`config.mk`:
```
export PLATFORM = ihp-sg13g2
export DESIGN_NAME = tx_block_flat
export DESIGN_NICKNAME = d
export VERILOG_FILES = /design/src/rtl/tx_block_pkg.sv /design/src/rtl/tx_block_if.sv /design/src/rtl/tx_baud_gen.sv /design/src/rtl/tx_block.sv /design/src/flat_wrapper.sv
export SDC_FILE = /design/constraint.sdc
export NUM_CORES = 1
export LEC_CHECK = 0
export BUFFER_PORTS_ARGS = -buffer_cell sg13g2_buf_2
export CORE_ASPECT_RATIO = 1.2
export CORE_MARGIN = 20
export CORE_UTILIZATION = 40
export CTS_BUF_LIST = sg13g2_buf_8
export DETAILED_ROUTE_END_ITERATION = 12
export SLEW_MARGIN = 0
export SYNTH_ARGS = -nofsm -noshare
export SYNTH_HDL_FRONTEND = slang
export SYNTH_SLANG_ARGS = --single-unit
```
`constraint.sdc`:
```
create_clock -name CLK -period 2.1 [get_ports CLK]
set_clock_uncertainty 0.05 [all_clocks]
set_input_delay 0.42 -clock CLK [delete_from_list [all_inputs] [get_ports CLK]]
set_output_delay 0.42 -clock CLK [all_outputs]
set_load 0.005 [all_outputs]
```
`src/rtl/tx_block_pkg.sv`:
```
// Shared definitions for the tx_block UART transmitter: FSM state encoding,
// STATUS register codes, CONTROL bit positions and the parity helper.
package tx_block_pkg;

    typedef enum logic [2:0] {
        IDLE      = 3'd0,
        START     = 3'd1,
        DATA_BITS = 3'd2,
        PARITY    = 3'd3,
        STOP      = 3'd4
    } tx_state_e;

    localparam logic [7:0] STATUS_BUSY = 8'hFF;
    localparam logic [7:0] STATUS_IDLE = 8'h00;
    localparam int         CTRL_TX_BIT = 0;

    // Even parity bit: makes the total count of ones (data + parity) even.
    function automatic logic even_parity(input logic [7:0] d);
        return ^d;
    endfunction

endpackage

```
`src/rtl/tx_block_if.sv`:
```
// Host-side register bus of the UART transmitter.
// master = host/CPU side, slave = tx_block.
interface tx_block_if;
    logic [7:0] CONTROL;
    logic [7:0] DATA;
    logic [7:0] STATUS;
    logic       LINE_OUT;

    modport master (output CONTROL, output DATA, input STATUS, input LINE_OUT);
    modport slave  (input CONTROL, input DATA, output STATUS, output LINE_OUT);
endinterface

```
`src/rtl/tx_baud_gen.sv`:
```
// Bit-period timer: a down-counter reloaded with CLKS_PER_BIT-1 on each frame
// start and at every bit boundary. bit_tick_o is high for the last cycle of
// each bit period while the transmitter is running.
module tx_baud_gen #(
    parameter int CLKS_PER_BIT = 16
) (
    input  logic CLK,
    input  logic RST_N,
    input  logic restart_i,
    input  logic run_i,
    output logic bit_tick_o
);
    localparam logic [15:0] RELOAD = 16'(CLKS_PER_BIT - 1);

    logic [15:0] cnt_q;
    logic [15:0] cnt_d;

    // Next-count selection: restart wins, otherwise count down and wrap on tick.
    always_comb begin
        cnt_d = cnt_q;
        if (restart_i) begin
            cnt_d = RELOAD;
        end else if (run_i) begin
            if (cnt_q == 16'd0) begin
                cnt_d = RELOAD;
            end else begin
                cnt_d = cnt_q - 16'd1;
            end
        end else begin
            cnt_d = cnt_q;
        end
    end

    // Counter register, cleared by the asynchronous reset.
    always_ff @(posedge CLK or negedge RST_N) begin
        if (!RST_N) begin
            cnt_q <= 16'd0;
        end else begin
            cnt_q <= cnt_d;
        end
    end

    assign bit_tick_o = run_i && !restart_i && (cnt_q == 16'd0);

endmodule

```
`src/rtl/tx_block.sv`:
```
// Memory-mapped UART transmitter (8N1, or 8E1 when TX_PARITY_EN is defined).
// Optional feature macro: TX_PARITY_EN inserts an even-parity bit before STOP.
// FSM, shift register and registered outputs live here; bit timing comes
// from tx_baud_gen.
module tx_block
    import tx_block_pkg::*;
#(
    parameter int CLKS_PER_BIT = 16
) (
    input  logic        CLK,
    input  logic        RST_N,
    tx_block_if.slave   bus
);
    tx_state_e  state_q, state_d;
    logic [7:0] shift_q, shift_d;
    logic [2:0] bit_idx_q, bit_idx_d;
    logic [7:0] status_q, status_d;
    logic       line_q, line_d;
    logic       start_s;
    logic       run_s;
    logic       bit_tick_s;
    logic       unused_ctrl_s;
`ifdef TX_PARITY_EN
    logic       parity_q, parity_d;
`endif

    assign run_s         = (state_q != IDLE);
    assign unused_ctrl_s = ^bus.CONTROL[7:1];

    tx_baud_gen #(.CLKS_PER_BIT(CLKS_PER_BIT)) u_baud (
        .CLK        (CLK),
        .RST_N      (RST_N),
        .restart_i  (start_s),
        .run_i      (run_s),
        .bit_tick_o (bit_tick_s)
    );

    // Frame sequencing: next state, shift register and next output values.
    always_comb begin
        state_d   = state_q;
        shift_d   = shift_q;
        bit_idx_d = bit_idx_q;
        status_d  = status_q;
        line_d    = line_q;
        start_s   = 1'b0;
`ifdef TX_PARITY_EN
        parity_d  = parity_q;
`endif
        case (state_q)
            IDLE: begin
                if (bus.CONTROL[CTRL_TX_BIT]) begin
                    state_d   = START;
                    shift_d   = bus.DATA;
                    bit_idx_d = 3'd0;
                    status_d  = STATUS_BUSY;
                    line_d    = 1'b0;
                    start_s   = 1'b1;
`ifdef TX_PARITY_EN
                    parity_d  = even_parity(bus.DATA);
`endif
                end else begin
                    status_d = STATUS_IDLE;
                    line_d   = 1'b1;
                end
            end
            START: begin
                if (bit_tick_s) begin
                    state_d = DATA_BITS;
                    line_d  = shift_q[0];
                end else begin
                    state_d = START;
                end
            end
            DATA_BITS: begin
                if (bit_tick_s) begin
                    if (bit_idx_q == 3'd7) begin
`ifdef TX_PARITY_EN
                        state_d = PARITY;
                        line_d  = parity_q;
`else
                        state_d = STOP;
                        line_d  = 1'b1;
`endif
                    end else begin
                        bit_idx_d = bit_idx_q + 3'd1;
                        shift_d   = {1'b0, shift_q[7:1]};
                        line_d    = shift_q[1];
                    end
                end else begin
                    state_d = DATA_BITS;
                end
            end
            PARITY: begin
                if (bit_tick_s) begin
                    state_d = STOP;
                    line_d  = 1'b1;
                end else begin
                    state_d = PARITY;
                end
            end
            STOP: begin
                if (bit_tick_s) begin
                    state_d  = IDLE;
                    status_d = STATUS_IDLE;
                    line_d   = 1'b1;
                end else begin
                    state_d = STOP;
                end
            end
            default: begin
                state_d  = IDLE;
                status_d = STATUS_IDLE;
                line_d   = 1'b1;
            end
        endcase
    end

    // State and output registers; reset forces an idle line immediately.
    always_ff @(posedge CLK or negedge RST_N) begin
        if (!RST_N) begin
            state_q   <= IDLE;
            shift_q   <= 8'h00;
            bit_idx_q <= 3'd0;
            status_q  <= STATUS_IDLE;
            line_q    <= 1'b1;
`ifdef TX_PARITY_EN
            parity_q  <= 1'b0;
`endif
        end else begin
            state_q   <= state_d;
            shift_q   <= shift_d;
            bit_idx_q <= bit_idx_d;
            status_q  <= status_d;
            line_q    <= line_d;
`ifdef TX_PARITY_EN
            parity_q  <= parity_d;
`endif
        end
    end

    assign bus.STATUS   = status_q;
    assign bus.LINE_OUT = line_q;

endmodule

```
`src/flat_wrapper.sv`:
```
// flat-port wrapper written by rule: the top's interface ports become plain ports
module tx_block_flat import tx_block_pkg::*;
#(
    parameter int CLKS_PER_BIT = 16
)
  (CLK, RST_N, bus_CONTROL, bus_DATA, bus_STATUS, bus_LINE_OUT);
  tx_block_if bus_i ();
  input  logic CLK;
  input  logic RST_N;
  input wire logic [$bits(bus_i.CONTROL)-1:0] bus_CONTROL;
  input wire logic [$bits(bus_i.DATA)-1:0] bus_DATA;
  output wire logic [$bits(bus_i.STATUS)-1:0] bus_STATUS;
  output wire logic [$bits(bus_i.LINE_OUT)-1:0] bus_LINE_OUT;
  assign bus_i.CONTROL = bus_CONTROL;
  assign bus_i.DATA = bus_DATA;
  assign bus_STATUS = bus_i.STATUS;
  assign bus_LINE_OUT = bus_i.LINE_OUT;
  tx_block #(.CLKS_PER_BIT(CLKS_PER_BIT)) u_core (.CLK(CLK), .RST_N(RST_N), .bus(bus_i));
endmodule
```
After elaboration in Yosys (flattened, before gate mapping)
Cells that the tools add are included.
Cells by class
  $add $sub $neg: 2
  bitwise gates (word level): 1
  reductions and logical operators: 14
  eq/ne operators: 12
  muxes and demuxes: 29
Operators by type and width (number)
  $mux W16: 3
  $mux W8: 5
  $mux W3: 8
  $pmux W8 S3: 1
  $logic_not A16 Y1: 1
  $pmux W8 S2: 1
  $sub A16 B1 Y16 const B: 1
  $pmux W3 S5: 1
  $ne A2 B1 Y1 const B: 4
  $mux W1: 7
  $eq A3 B2 Y1 const B: 2
  $eq A3 B3 Y1 const B: 2
  $pmux W3 S2: 1
  $ne A2 B2 Y1 const B: 2
  $pmux W1 S4: 1
  $reduce_and A2 Y1: 2
  $reduce_and A4 Y1: 1
  $reduce_bool A2 Y1: 2
  $add A3 B1 Y3 const B: 1
  $eq A3 B1 Y1 const B: 1
  $logic_not A3 Y1: 1
  $ne A3 B3 Y1 const B: 1
  $reduce_and A3 Y1: 1
  $reduce_bool A3 Y1: 1
  other kinds (6): 7
Word-level totals
  register bits after elaboration: 39

Longest topological paths before layout
Gate-level depths: netlist of the first run.
  depth after elaboration: 7
  depth in mapped cells: 7
  mapped depth without buffers: 5

By module
A second synthesis of the first run with hierarchy kept.
Second synthesis, totals
  cells, all modules: 179
  area total of the unflattened synthesis: 3151.5 um2
By module, submodules not included
  tx_block: area each 1594.7 um2, sequential area each 783.8 um2, times used 1, cells an instance 90
  tx_baud_gen: area each 1556.8 um2, sequential area each 783.8 um2, times used 1, cells an instance 89

Worst setup path after synthesis of the first run
Ideal clock, no wire load.
  path kind: register to register
  start point: register u_core.u_baud.cnt_q[0]
  end point: register u_core.bit_idx_q[0]
  required time: 1.928 ns
  period minus slack after synthesis: 1.272 ns
  arrival: 1.100 ns
  library setup time: 0.122 ns
  buffers on the path: 0
  cell stages (with the launch flop): 6
  slack: 0.828 ns
  cells stage by stage: dfrbpq_1 nor4_2 nand4_1 or4_1 nand2_2 o21ai_1
On the way
  cells in the longest elaborated chain, start to end: 4
RTL lines
  start, declared: line tx_baud_gen.sv:15  | logic [15:0] cnt_q;
  start signal, assigned: line tx_baud_gen.sv:39  | cnt_q <= cnt_d;
  $logic_not A16 Y1: line tx_baud_gen.sv:43  | assign bit_tick_o = run_i && !restart_i && (cnt_q == 16'd0);
  $logic_and A1 B1 Y1: line tx_baud_gen.sv:43
  $ne A2 B1 Y1 (no source line)
  $reduce_and A4 Y1 (no source line)
  end signal, assigned: line tx_block.sv:132  | bit_idx_q <= bit_idx_d;
  end, declared: line tx_block.sv:16  | logic [2:0] bit_idx_q, bit_idx_d;
Every way passes these cells.
A chain may end at the register's enable or synchronous reset.

Worst setup path in the final report of the first run
  start point: register u_core.u_baud.cnt_q[7]
  end point: register u_core.u_baud.cnt_q[4]
On the way
  cells in the longest elaborated chain, start to end: 4
RTL lines
  $logic_not A16 Y1: line tx_baud_gen.sv:24  | if (cnt_q == 16'd0) begin
  $mux W16: line tx_baud_gen.sv:24
  $mux W16: line tx_baud_gen.sv:23  | end else if (run_i) begin
  $mux W16: line tx_baud_gen.sv:21  | if (restart_i) begin
Every way passes these cells. The select of a mux whose other input is x is not followed.

==> results of run 1 <==
## state kept, by name, indices dropped and copies added (netlist names)
| name | cells |
|---|---|
| u_core.u_baud.cnt_q | 16 |
| u_core.shift_q | 8 |
| u_core.bit_idx_q | 3 |
| u_core.state_q | 3 |
| u_core.bus.LINE_OUT | 1 |
| u_core.bus.STATUS | 1 |
## routing by layer
metal	track usage [%]	vias up	wire (um)
Metal1	-	805	-
Metal2	12.8	726	3110
Metal3	8.15	14	2500
Metal4	0	0	52
Metal5	0	-	0
## final cells by class
class                   instances  area (um2)  share of cell area [%]
repair buffers                 34         281                    7.92
flip-flops and latches         32        1570                    44.2
multi-input cells             147        1420                    39.9
clock buffers                   9         212                    5.98
inverters                      13        70.8                    1.99
## synth_stat cells (4+ instances only)
cell and n:
inv_1 13, nand2_1 17, a21oi_1 8, nand4_1 7, a22oi_1 11, o21ai_1 36, buf_1 11, and2_1 8
nand3_1 12, nand2b_1 4, dfrbpq_1 32, nor2_1 13, nor3_1 5, a21o_1 7
## power by group
group | switching (mW) | total, mW | internal [mW]
registers | 0.117 | 1.26 | 1.15
logic | 0.351 | 0.606 | 0.255
clock network | 0.164 | 0.477 | 0.313
## worst max-delay path, stage by stage, from the launching register on
cell,delay [ns]
dfrbpq_1,0.21
nor4_2,0.25
nand4_1,0.30
o21ai_1,0.46
buf_1,0.17
o21ai_1,0.06
## how the worst min path moves through the flow
stage	endpoint	slack (ns)
3_5_place_dp	u_core.shift_q[3]	0.23
2_1_floorplan	u_core.shift_q[2]	0.22
5_1_grt	u_core.shift_q[5]	0.26
4_1_cts	u_core.shift_q[3]	0.25
6_report	u_core.shift_q[5]	0.24
3_3_place_gp	u_core.shift_q[3]	0.23
## cells by family (layout without fill, tap and decap cells)
kind of cell           Yosys count  in the layout  share of synthesized area (%)
AO/OA/AOI/OAI                   62             62                           19.2
XOR/XNOR                         1              1                          0.459
buffers and inverters           27             56                           5.62
flip-flops                      32             32                           49.6
AND/OR/NAND/NOR                 84             84                           25.1
## stage by stage
stage               utilization (%)  hold WS (ns)  setup WS [ns]
floorplan                         -         0.217          0.828
global route                   46.6         0.259          0.356
finish                         46.6         0.243          0.484
detailed placement             43.8         0.234          0.499
CTS                            46.6         0.245          0.484
global placement               43.8         0.229          0.526
## placed cells by master, fill, tap and decap left out, drive strengths merged, types with 2 or more instances in the layout
master | netlist | routed
nor2b | 4 | 4
buf | 14 | 43
nand2b | 4 | 4
or3 | 2 | 2
nand4 | 7 | 7
a22oi | 11 | 11
o21ai | 36 | 36
and2 | 8 | 8
or2 | 3 | 3
a21o | 7 | 7
nand3 | 12 | 12
nor2 | 14 | 14
inv | 13 | 13
nand2 | 18 | 18
nor3 | 6 | 6
nor4 | 3 | 3
a21oi | 8 | 8
dfrbpq | 32 | 32
==> flow_metrics.tcl, run 1 <==
set metrics [dict create \
    status "completed" \
    ys_top_cells_by_area "dfrbpq_1 (50%), o21ai_1 (10%), nand2_1 (3.9%)" \
    grt_use_total_pct 5.12 \
    clock-sinks 32 \
    grt_pass1_wl_um 9390 \
    critPathLaunchType "register" \
    yosysTopAreaCellShare_pct 49.6 \
    dp_hpwl_um 4110 \
    synth_fp_nets 224 \
    avgSynthCellArea_um2 15.4 \
    ys_warn_count 1 \
    postCtsSetupBuffers 0 \
    die_w_um 121 \
    grt_setup_unrepaired "no" \
    synth.distinct_cells 27 \
    cts_tree "done" \
    pin_count 27 \
    drt_iter0_drc 55 \
    drive_above_1_share_pct 14.9 \
    cts_resized 0 \
    r2r-start "u_core.u_baud.cnt_q[7]" \
    yosys_most_used_dff "dfrbpq_1" \
    htree_levels 3 \
    endpoint "u_core.u_baud.cnt_q[4]" \
    fin_nets 255 \
    drv_slew 0 \
    r2r_end "u_core.u_baud.cnt_q[4]" \
    clk_latency_ns 0.17 \
    io_buffers 19 \
    max-slew-margin-rel_pct 82.0 \
    routed_wl_um 5670 \
    finalCriticalPeriod_ns 1.62 \
    tns_ns 0 \
    fill_cells 468 \
    min_path_cells 2 \
    placed_cell_area_um2 3340 \
    core_area_um2 7620 \
    postCtsHoldBufs 0 \
    drc 0 \
    worst-setup-path-type "reg -> reg" \
    ff2ff_path_depth 5 \
    powerDensity_nw_per_um2 661 \
    power_mw 2.35 \
    dp_cells 226 \
    die_h_um 137 \
    cp-end-kind "register" \
    required_ns 2.10 \
    ys_seq_elements 32 \
    fanout_violations 0 \
    yosysSeqAreaShare_pct 49.6 \
    die_area_um2 16600 \
    clk_pin_slew_ns 0.02 \
    vdd_drop_max_mv 4.99 \
    max_clock_freq_mhz 619 \
    setup_viol 0 \
    num_vias 1545 \
    yosys.area.top_type "dfrbpq_1" \
    overflow 0 \
    period_share_pct 77.0 \
    n_antenna_cell 0 \
    drt_pre_antenna_iters 4 \
    fp-row-count 25 \
    ant_nets 0 \
    root_buffer "buf_8" \
    tap_cells 0 \
    final_hold_viol_count 0 \
    routabilityCongestion 0.491 \
    worstPathMaxFanout 8 \
    antenna_found_initial 0 \
    initial_core_util_pct 41.5 \
    hold_start "u_core.shift_q[5]" \
    hold_class "reg -> reg" \
    max_cap_violations 0 \
    syn2layout_area_growth_pct 12.2 \
    stdcell_area_um2 3550 \
    via_per_inst 6.57 \
    grt_max_degree 9 \
    cts_buffer_depth 2 \
    worstSetupStartpoint "u_core.u_baud.cnt_q[7]" \
    stdcell_count 235 \
    wl_per_cell_um 24.1 \
    grt_pass1_vias 1550 \
    cts_made_buffers 9 \
    syn_inst 206 \
    netlist_area_um2 3160 \
    r2r_setup_slack_ns 0.48 \
    total_leakage_power_nw 270 \
    worstMarginPinSlew_ns 0.451 \
    crit_arrival_ns 1.61 \
]
Power figures use the tool's default switching activity.
==> run 2, diff against run 1 <==
==> constraint.sdc (replaced) <==
create_clock -name CLK -period 1.5 [get_ports CLK]
set_clock_uncertainty 0.05 [all_clocks]
set_input_delay 0.3 -clock CLK [delete_from_list [all_inputs] [get_ports CLK]]
set_output_delay 0.3 -clock CLK [all_outputs]
set_load 0.005 [all_outputs]
==> run 2 against run 1 <==
- first-iteration DRC count grew 75%
- utilization increased by 1.4 points
- worst hold slack lost 0.0057 ns
- global-route usage is essentially flat
- die area unchanged
- sequential share of layout area down 1.3 points
- flip-flop and latch count is the same
- wire length increased by 3.1%
- count of clock-buffer cells in the layout is the same
- clock power grew 41%
- final area up 3.0%
- sequential power up 40%
==> flow_metrics.tcl, run 2 (synthesized netlist as in run 1, its figures left out) <==
set metrics [dict create \
    cts_buffer_depth 2 \
    place_ws_ns 0.121 \
    grt.metal3_usage_pct 7.78 \
    crit_arrival_ns 1.39 \
    reg_top3 "u_core.u_baud.cnt_q: 16 flops, u_core.shift_q: 8 flops" \
    ant_nets 0 \
    die_h_um 137 \
    critical_path.cell_chain "nor4_2 -> nand4_1 -> or4_1 -> nand2_2 -> o21ai_1" \
    fin_nets 267 \
    max_clock_freq_mhz 720 \
    grt_pass1_vias 1575 \
    setup_viol 0 \
    fp-row-count 25 \
    postCtsHoldBufs 0 \
    max-slew-margin-rel_pct 90.0 \
    num_vias 1601 \
    tns_ns 0 \
    die_w_um 121 \
    final_common_cell "o21ai_1" \
    cts_made_buffers 9 \
    largest-register "u_core.u_baud.cnt_q" \
    ff2ff_path_depth 5 \
    fin_ws_ns 0.112 \
    crit_family "simple AND/OR/NAND/NOR gates" \
    critPathLaunchType "register" \
    r2r_end "u_core.shift_q[4]" \
    vdd_drop_max_mv 5.33 \
    worstPathMaxFanout 5 \
    fill_cells 463 \
    pin_count 27 \
    clk_pin_slew_ns 0.03 \
    hold_start "u_core.shift_q[5]" \
    worst-setup-path-type "reg -> reg" \
    period_share_pct 92.5 \
    r2r-start "u_core.u_baud.cnt_q[7]" \
    holdWs_ns 0.237 \
    clk_latency_ns 0.17 \
    fin_util_pct 48.0 \
    routed_wl_um 5840 \
    dp_hpwl_um 4350 \
    clock-sinks 32 \
    drive_above_1_share_pct 15.0 \
    final_hold_viol_count 0 \
    required_ns 1.50 \
    cts_tree "done" \
    postCtsSetupBuffers 0 \
    drv_slew 0 \
    root_buffer "buf_8" \
    r2r_setup_slack_ns 0.11 \
    io_buffers 19 \
    hold_class "reg -> reg" \
    n_antenna_cell 0 \
    initial_core_util_pct 41.5 \
    drt_pre_antenna_iters 4 \
    cts_resized 0 \
    htree_levels 3 \
    via_per_inst 6.48 \
    drt_iter0_drc 96 \
    use_metal2_pct 13.3 \
    grt_setup_unrepaired "no" \
    wl_per_cell_um 23.7 \
    overflow 0 \
    min_path_cells 2 \
    core_area_um2 7620 \
    metal4_usage_pct 0 \
    final_cell_mix "o21ai_1 (36), dfrbpq_1 (32), buf_1 (25)" \
    cp_slowest_cell "or4_1" \
    grt_use_total_pct 5.13 \
    cp_num_buf_inv 0 \
    max_cap_violations 0 \
    syn2layout_area_growth_pct 15.5 \
    grt_max_degree 9 \
    status "completed" \
    worstMarginPinSlew_ns 0.252 \
    grt_pass1_wl_um 9420 \
    fanout_violations 0 \
    cp-end-kind "register" \
    largest_reg_flops 16 \
    total_leakage_power_nw 264 \
    die_area_um2 16600 \
    critical_path.max_stage_delay_ns 0.32 \
    drc 0 \
    grt-busiest-layer "Metal2" \
    routabilityCongestion 0.491 \
    tap_cells 0 \
    powerDensity_nw_per_um2 915 \
    finalCriticalPeriod_ns 1.39 \
    hold_path_end "u_core.shift_q[5]" \
    antenna_found_initial 0 \
]
## run 2: cell count changes in the layout (fill, tap and decap cells not counted)
cell	change
buf_2	+1
buf_1	+10
buf_8	+1
## run 2: worst max-delay path by stage
| stage | depth (start not counted) | slack (ns) | from | end |
|---|---|---|---|---|
| after floorplan | 5 | 0.23 | u_core.u_baud.cnt_q[0] | u_core.bit_idx_q[0] |
| after global placement | 5 | 0.14 | u_core.u_baud.cnt_q[7] | u_core.bit_idx_q[0] |
| after detailed placement | 5 | 0.12 | u_core.u_baud.cnt_q[7] | u_core.shift_q[4] |
| after CTS | 5 | 0.10 | u_core.u_baud.cnt_q[7] | u_core.shift_q[4] |
| after global routing | 5 | 0.004 | u_core.u_baud.cnt_q[7] | u_core.shift_q[2] |
| final | 5 | 0.11 | u_core.u_baud.cnt_q[7] | u_core.shift_q[4] |
## run 2: per-layer routing
layer	wire (um)	part of all wire [%]	vias up
Metal5	0	0	-
Metal4	244	4.2	0
Metal3	2440	42	39
Metal2	3150	54	732
Metal1	-	-	830
## run 2: through the flow
step / cells / area (um2) / total power, mW
after global placement: 238 / 3440 / 2.65
after global routing: 247 / 3650 / 3.53
final: 247 / 3650 / 3.34
after floorplan: 206 / 3160 / 2.36
after CTS: 247 / 3650 / 3.36
after detailed placement: 238 / 3440 / 2.67
## run 2: power by group
part / switching [mW] / total [mW] / internal [mW]
logic: 0.519 / 0.914 / 0.395
clock network: 0.235 / 0.674 / 0.439
registers: 0.151 / 1.76 / 1.60
total: 0.905 / 3.34 / 2.44
## run 2: layout make-up
cell class                 count  area (um2)  share of cell area [%]
sequential                    32        1570                    42.9
multi-input combinational    147        1420                    38.8
timing repair buffer          46         386                    10.6
clock buffer                   9         212                    5.81
inverter                      13        70.8                    1.94
## run 2: worst register-to-register path: cells and delay by family, from the launching register on
family / cells / stage delay, ns
flip-flops: 1 / 0.21
AO/OA/AOI/OAI: 1 / 0.08
AND/OR/NAND/NOR: 4 / 0.94
==> run 3, diff against run 2 <==
--- a/config.mk
+++ b/config.mk
@@ -6,11 +6,13 @@
 export NUM_CORES = 1
 export LEC_CHECK = 0
 export BUFFER_PORTS_ARGS = -buffer_cell sg13g2_buf_2
+export CAP_MARGIN = 20
 export CORE_ASPECT_RATIO = 1.2
 export CORE_MARGIN = 20
 export CORE_UTILIZATION = 40
 export CTS_BUF_LIST = sg13g2_buf_8
 export DETAILED_ROUTE_END_ITERATION = 12
+export RECOVER_POWER = 50
 export SLEW_MARGIN = 0
 export SYNTH_ARGS = -nofsm -noshare
 export SYNTH_HDL_FRONTEND = slang
==> run 3 against run 2 <==
- count of clock-buffer cells in the layout is the same
- combinational power shrank 1%
- register-to-register slack is essentially flat
- final area shrank 0.25%
- sequential share of layout area grew 0.11 points
- critical path type unchanged
- critical endpoint unchanged
- largest power group unchanged
- highest routed layer unchanged
==> flow_metrics.tcl, run 3 (synthesized netlist as in run 1, its figures left out) <==
set metrics [dict create \
    status "completed" \
    htree_levels 3 \
    routed_wl_um 5830 \
    final_cell_mix "o21ai_1 (36), dfrbpq_1 (32), buf_1 (30)" \
    cts_buffer_depth 2 \
    crit_family "simple AND/OR/NAND/NOR gates" \
    placed_cell_area_um2 3440 \
    powerDensity_nw_per_um2 915 \
    postCtsHoldBufs 0 \
    wl_metal3_um 2440 \
    grt_setup_unrepaired "no" \
    routabilityCongestion 0.491 \
    hold_start "u_core.shift_q[5]" \
    root_buffer "buf_8" \
    r2r_setup_slack_ns 0.11 \
    worst-setup-path-type "reg -> reg" \
    max_clock_freq_mhz 721 \
    core_area_um2 7620 \
    die_w_um 121 \
    drc 0 \
    max-slew-margin-rel_pct 90.0 \
    critical_path.cell_chain "nor4_2 -> nand4_1 -> or4_1 -> nand2_2 -> o21ai_1" \
    crit_arrival_ns 1.39 \
    num_vias 1605 \
    postCtsSetupBuffers 0 \
    hold_class "reg -> reg" \
    period_share_pct 92.5 \
    setup_viol 0 \
    final_hold_viol_count 0 \
    cts_resized 0 \
    critPathLaunchType "register" \
    die_h_um 137 \
    drive_above_1_share_pct 13.0 \
    max_cap_violations 0 \
    drt_iter0_drc 95 \
    cp-end-kind "register" \
    reg_top3 "u_core.u_baud.cnt_q: 16 flops, u_core.shift_q: 8 flops" \
    drv_slew 0 \
    tns_ns 0 \
    wl_per_cell_um 23.6 \
    initial_core_util_pct 41.5 \
    combinationalPowerShare_pct 27.1 \
    p_sw_mw 0.905 \
    cp_num_buf_inv 0 \
    worstPathMaxFanout 5 \
    via_per_inst 6.50 \
    wl_metal2_um 3150 \
    pin_count 27 \
    sequentialPowerShare_pct 52.6 \
    grt_use_total_pct 5.13 \
    grt_pass1_wl_um 9420 \
    antenna_found_initial 0 \
    fp-row-count 25 \
    dp_cells 238 \
    cts_tree "done" \
    fill_cells 466 \
    clk_latency_ns 0.17 \
    clock-sinks 32 \
    overflow 0 \
    p_int_mw 2.43 \
    ant_nets 0 \
    highest_layer "Metal4" \
    min_path_cells 2 \
    grt_pass1_vias 1575 \
    largest-register "u_core.u_baud.cnt_q" \
    total_leakage_power_nw 264 \
    fanout_violations 0 \
    largest_reg_flops 16 \
    die_area_um2 16600 \
    cp_slowest_cell "or4_1" \
    stdcell_area_um2 3650 \
    r2r_end "u_core.shift_q[4]" \
    ff2ff_path_depth 5 \
    clk_pin_slew_ns 0.03 \
    drt_pre_antenna_iters 4 \
    required_ns 1.50 \
    vdd_drop_max_mv 5.33 \
    critical_path.max_stage_delay_ns 0.32 \
    metal4_length_um 232 \
    n_antenna_cell 0 \
    worstMarginPinSlew_ns 0.252 \
    clockPowerShare_pct 20.2 \
    dp_hpwl_um 4350 \
    r2r-start "u_core.u_baud.cnt_q[7]" \
    stdcell_count 247 \
    syn2layout_area_growth_pct 15.3 \
    finalCriticalPeriod_ns 1.39 \
    worstSetupStartpoint "u_core.u_baud.cnt_q[7]" \
    grt_max_degree 9 \
    fin_nets 267 \
    hold_path_end "u_core.shift_q[5]" \
    cts_made_buffers 9 \
    switching_share_pct 27.1 \
    io_buffers 19 \
    final_common_cell "o21ai_1" \
    tap_cells 0 \
]
run 3: cell types whose count changed in the layout (fill, tap and decap cells not counted):
cell | previous run | this run
buf_1 | 25 | 30
buf_2 | 20 | 15
run 3: layout make-up:
type | count | area (um2) | area share (%)
Sequential cell | 32 | 1570 | 43.0
Clock buffer | 9 | 212 | 5.82
Multi-Input combinational cell | 147 | 1420 | 38.9
Timing Repair Buffer | 46 | 377 | 10.4
Inverter | 13 | 70.8 | 1.94
run 3: layer usage:
| layer | vias to the layer above | GRT usage [%] |
|---|---|---|
| Metal5 | - | 0 |
| Metal1 | 830 | - |
| Metal2 | 737 | 13.3 |
| Metal3 | 38 | 7.78 |
| Metal4 | 0 | 0 |
run 3: power groups by stage:
stage | Combinational, mW | Clock (mW) | Sequential, mW
finish | 0.905 | 0.674 | 1.76
detailed placement | 0.908 | 0 | 1.77
CTS | 0.916 | 0.689 | 1.76
global placement | 0.892 | 0 | 1.76
global route | 1.02 | 0.723 | 1.78
floorplan | 0.622 | 0 | 1.74
run 3: worst max-delay path by stage:
stage,end,slack (ns),cells after the start
final,u_core.shift_q[4],0.11,5
after global placement,u_core.bit_idx_q[0],0.14,5
after floorplan,u_core.bit_idx_q[0],0.23,5
after global routing,u_core.shift_q[2],0.004,5
after CTS,u_core.shift_q[4],0.10,5
after detailed placement,u_core.shift_q[4],0.12,5
run 3: worst min-delay path, delay by kind of cell (launching register included):
kind | cells | cell delay, ns
AND/OR/NAND/NOR | 1 | 0.04
AO/OA/AOI/OAI | 1 | 0.04
flip-flops | 1 | 0.18
run 3: metrics by stage:
stage | power [mW] | util, % | hold slack [ns] | setup slack, ns
floorplan | 2.36 | - | 0.217 | 0.228
global placement | 2.65 | 45.2 | 0.230 | 0.135
detailed placement | 2.67 | 45.2 | 0.232 | 0.121
CTS | 3.36 | 48.0 | 0.240 | 0.105
global route | 3.52 | 47.8 | 0.249 | 0.00442
finish | 3.33 | 47.8 | 0.237 | 0.112
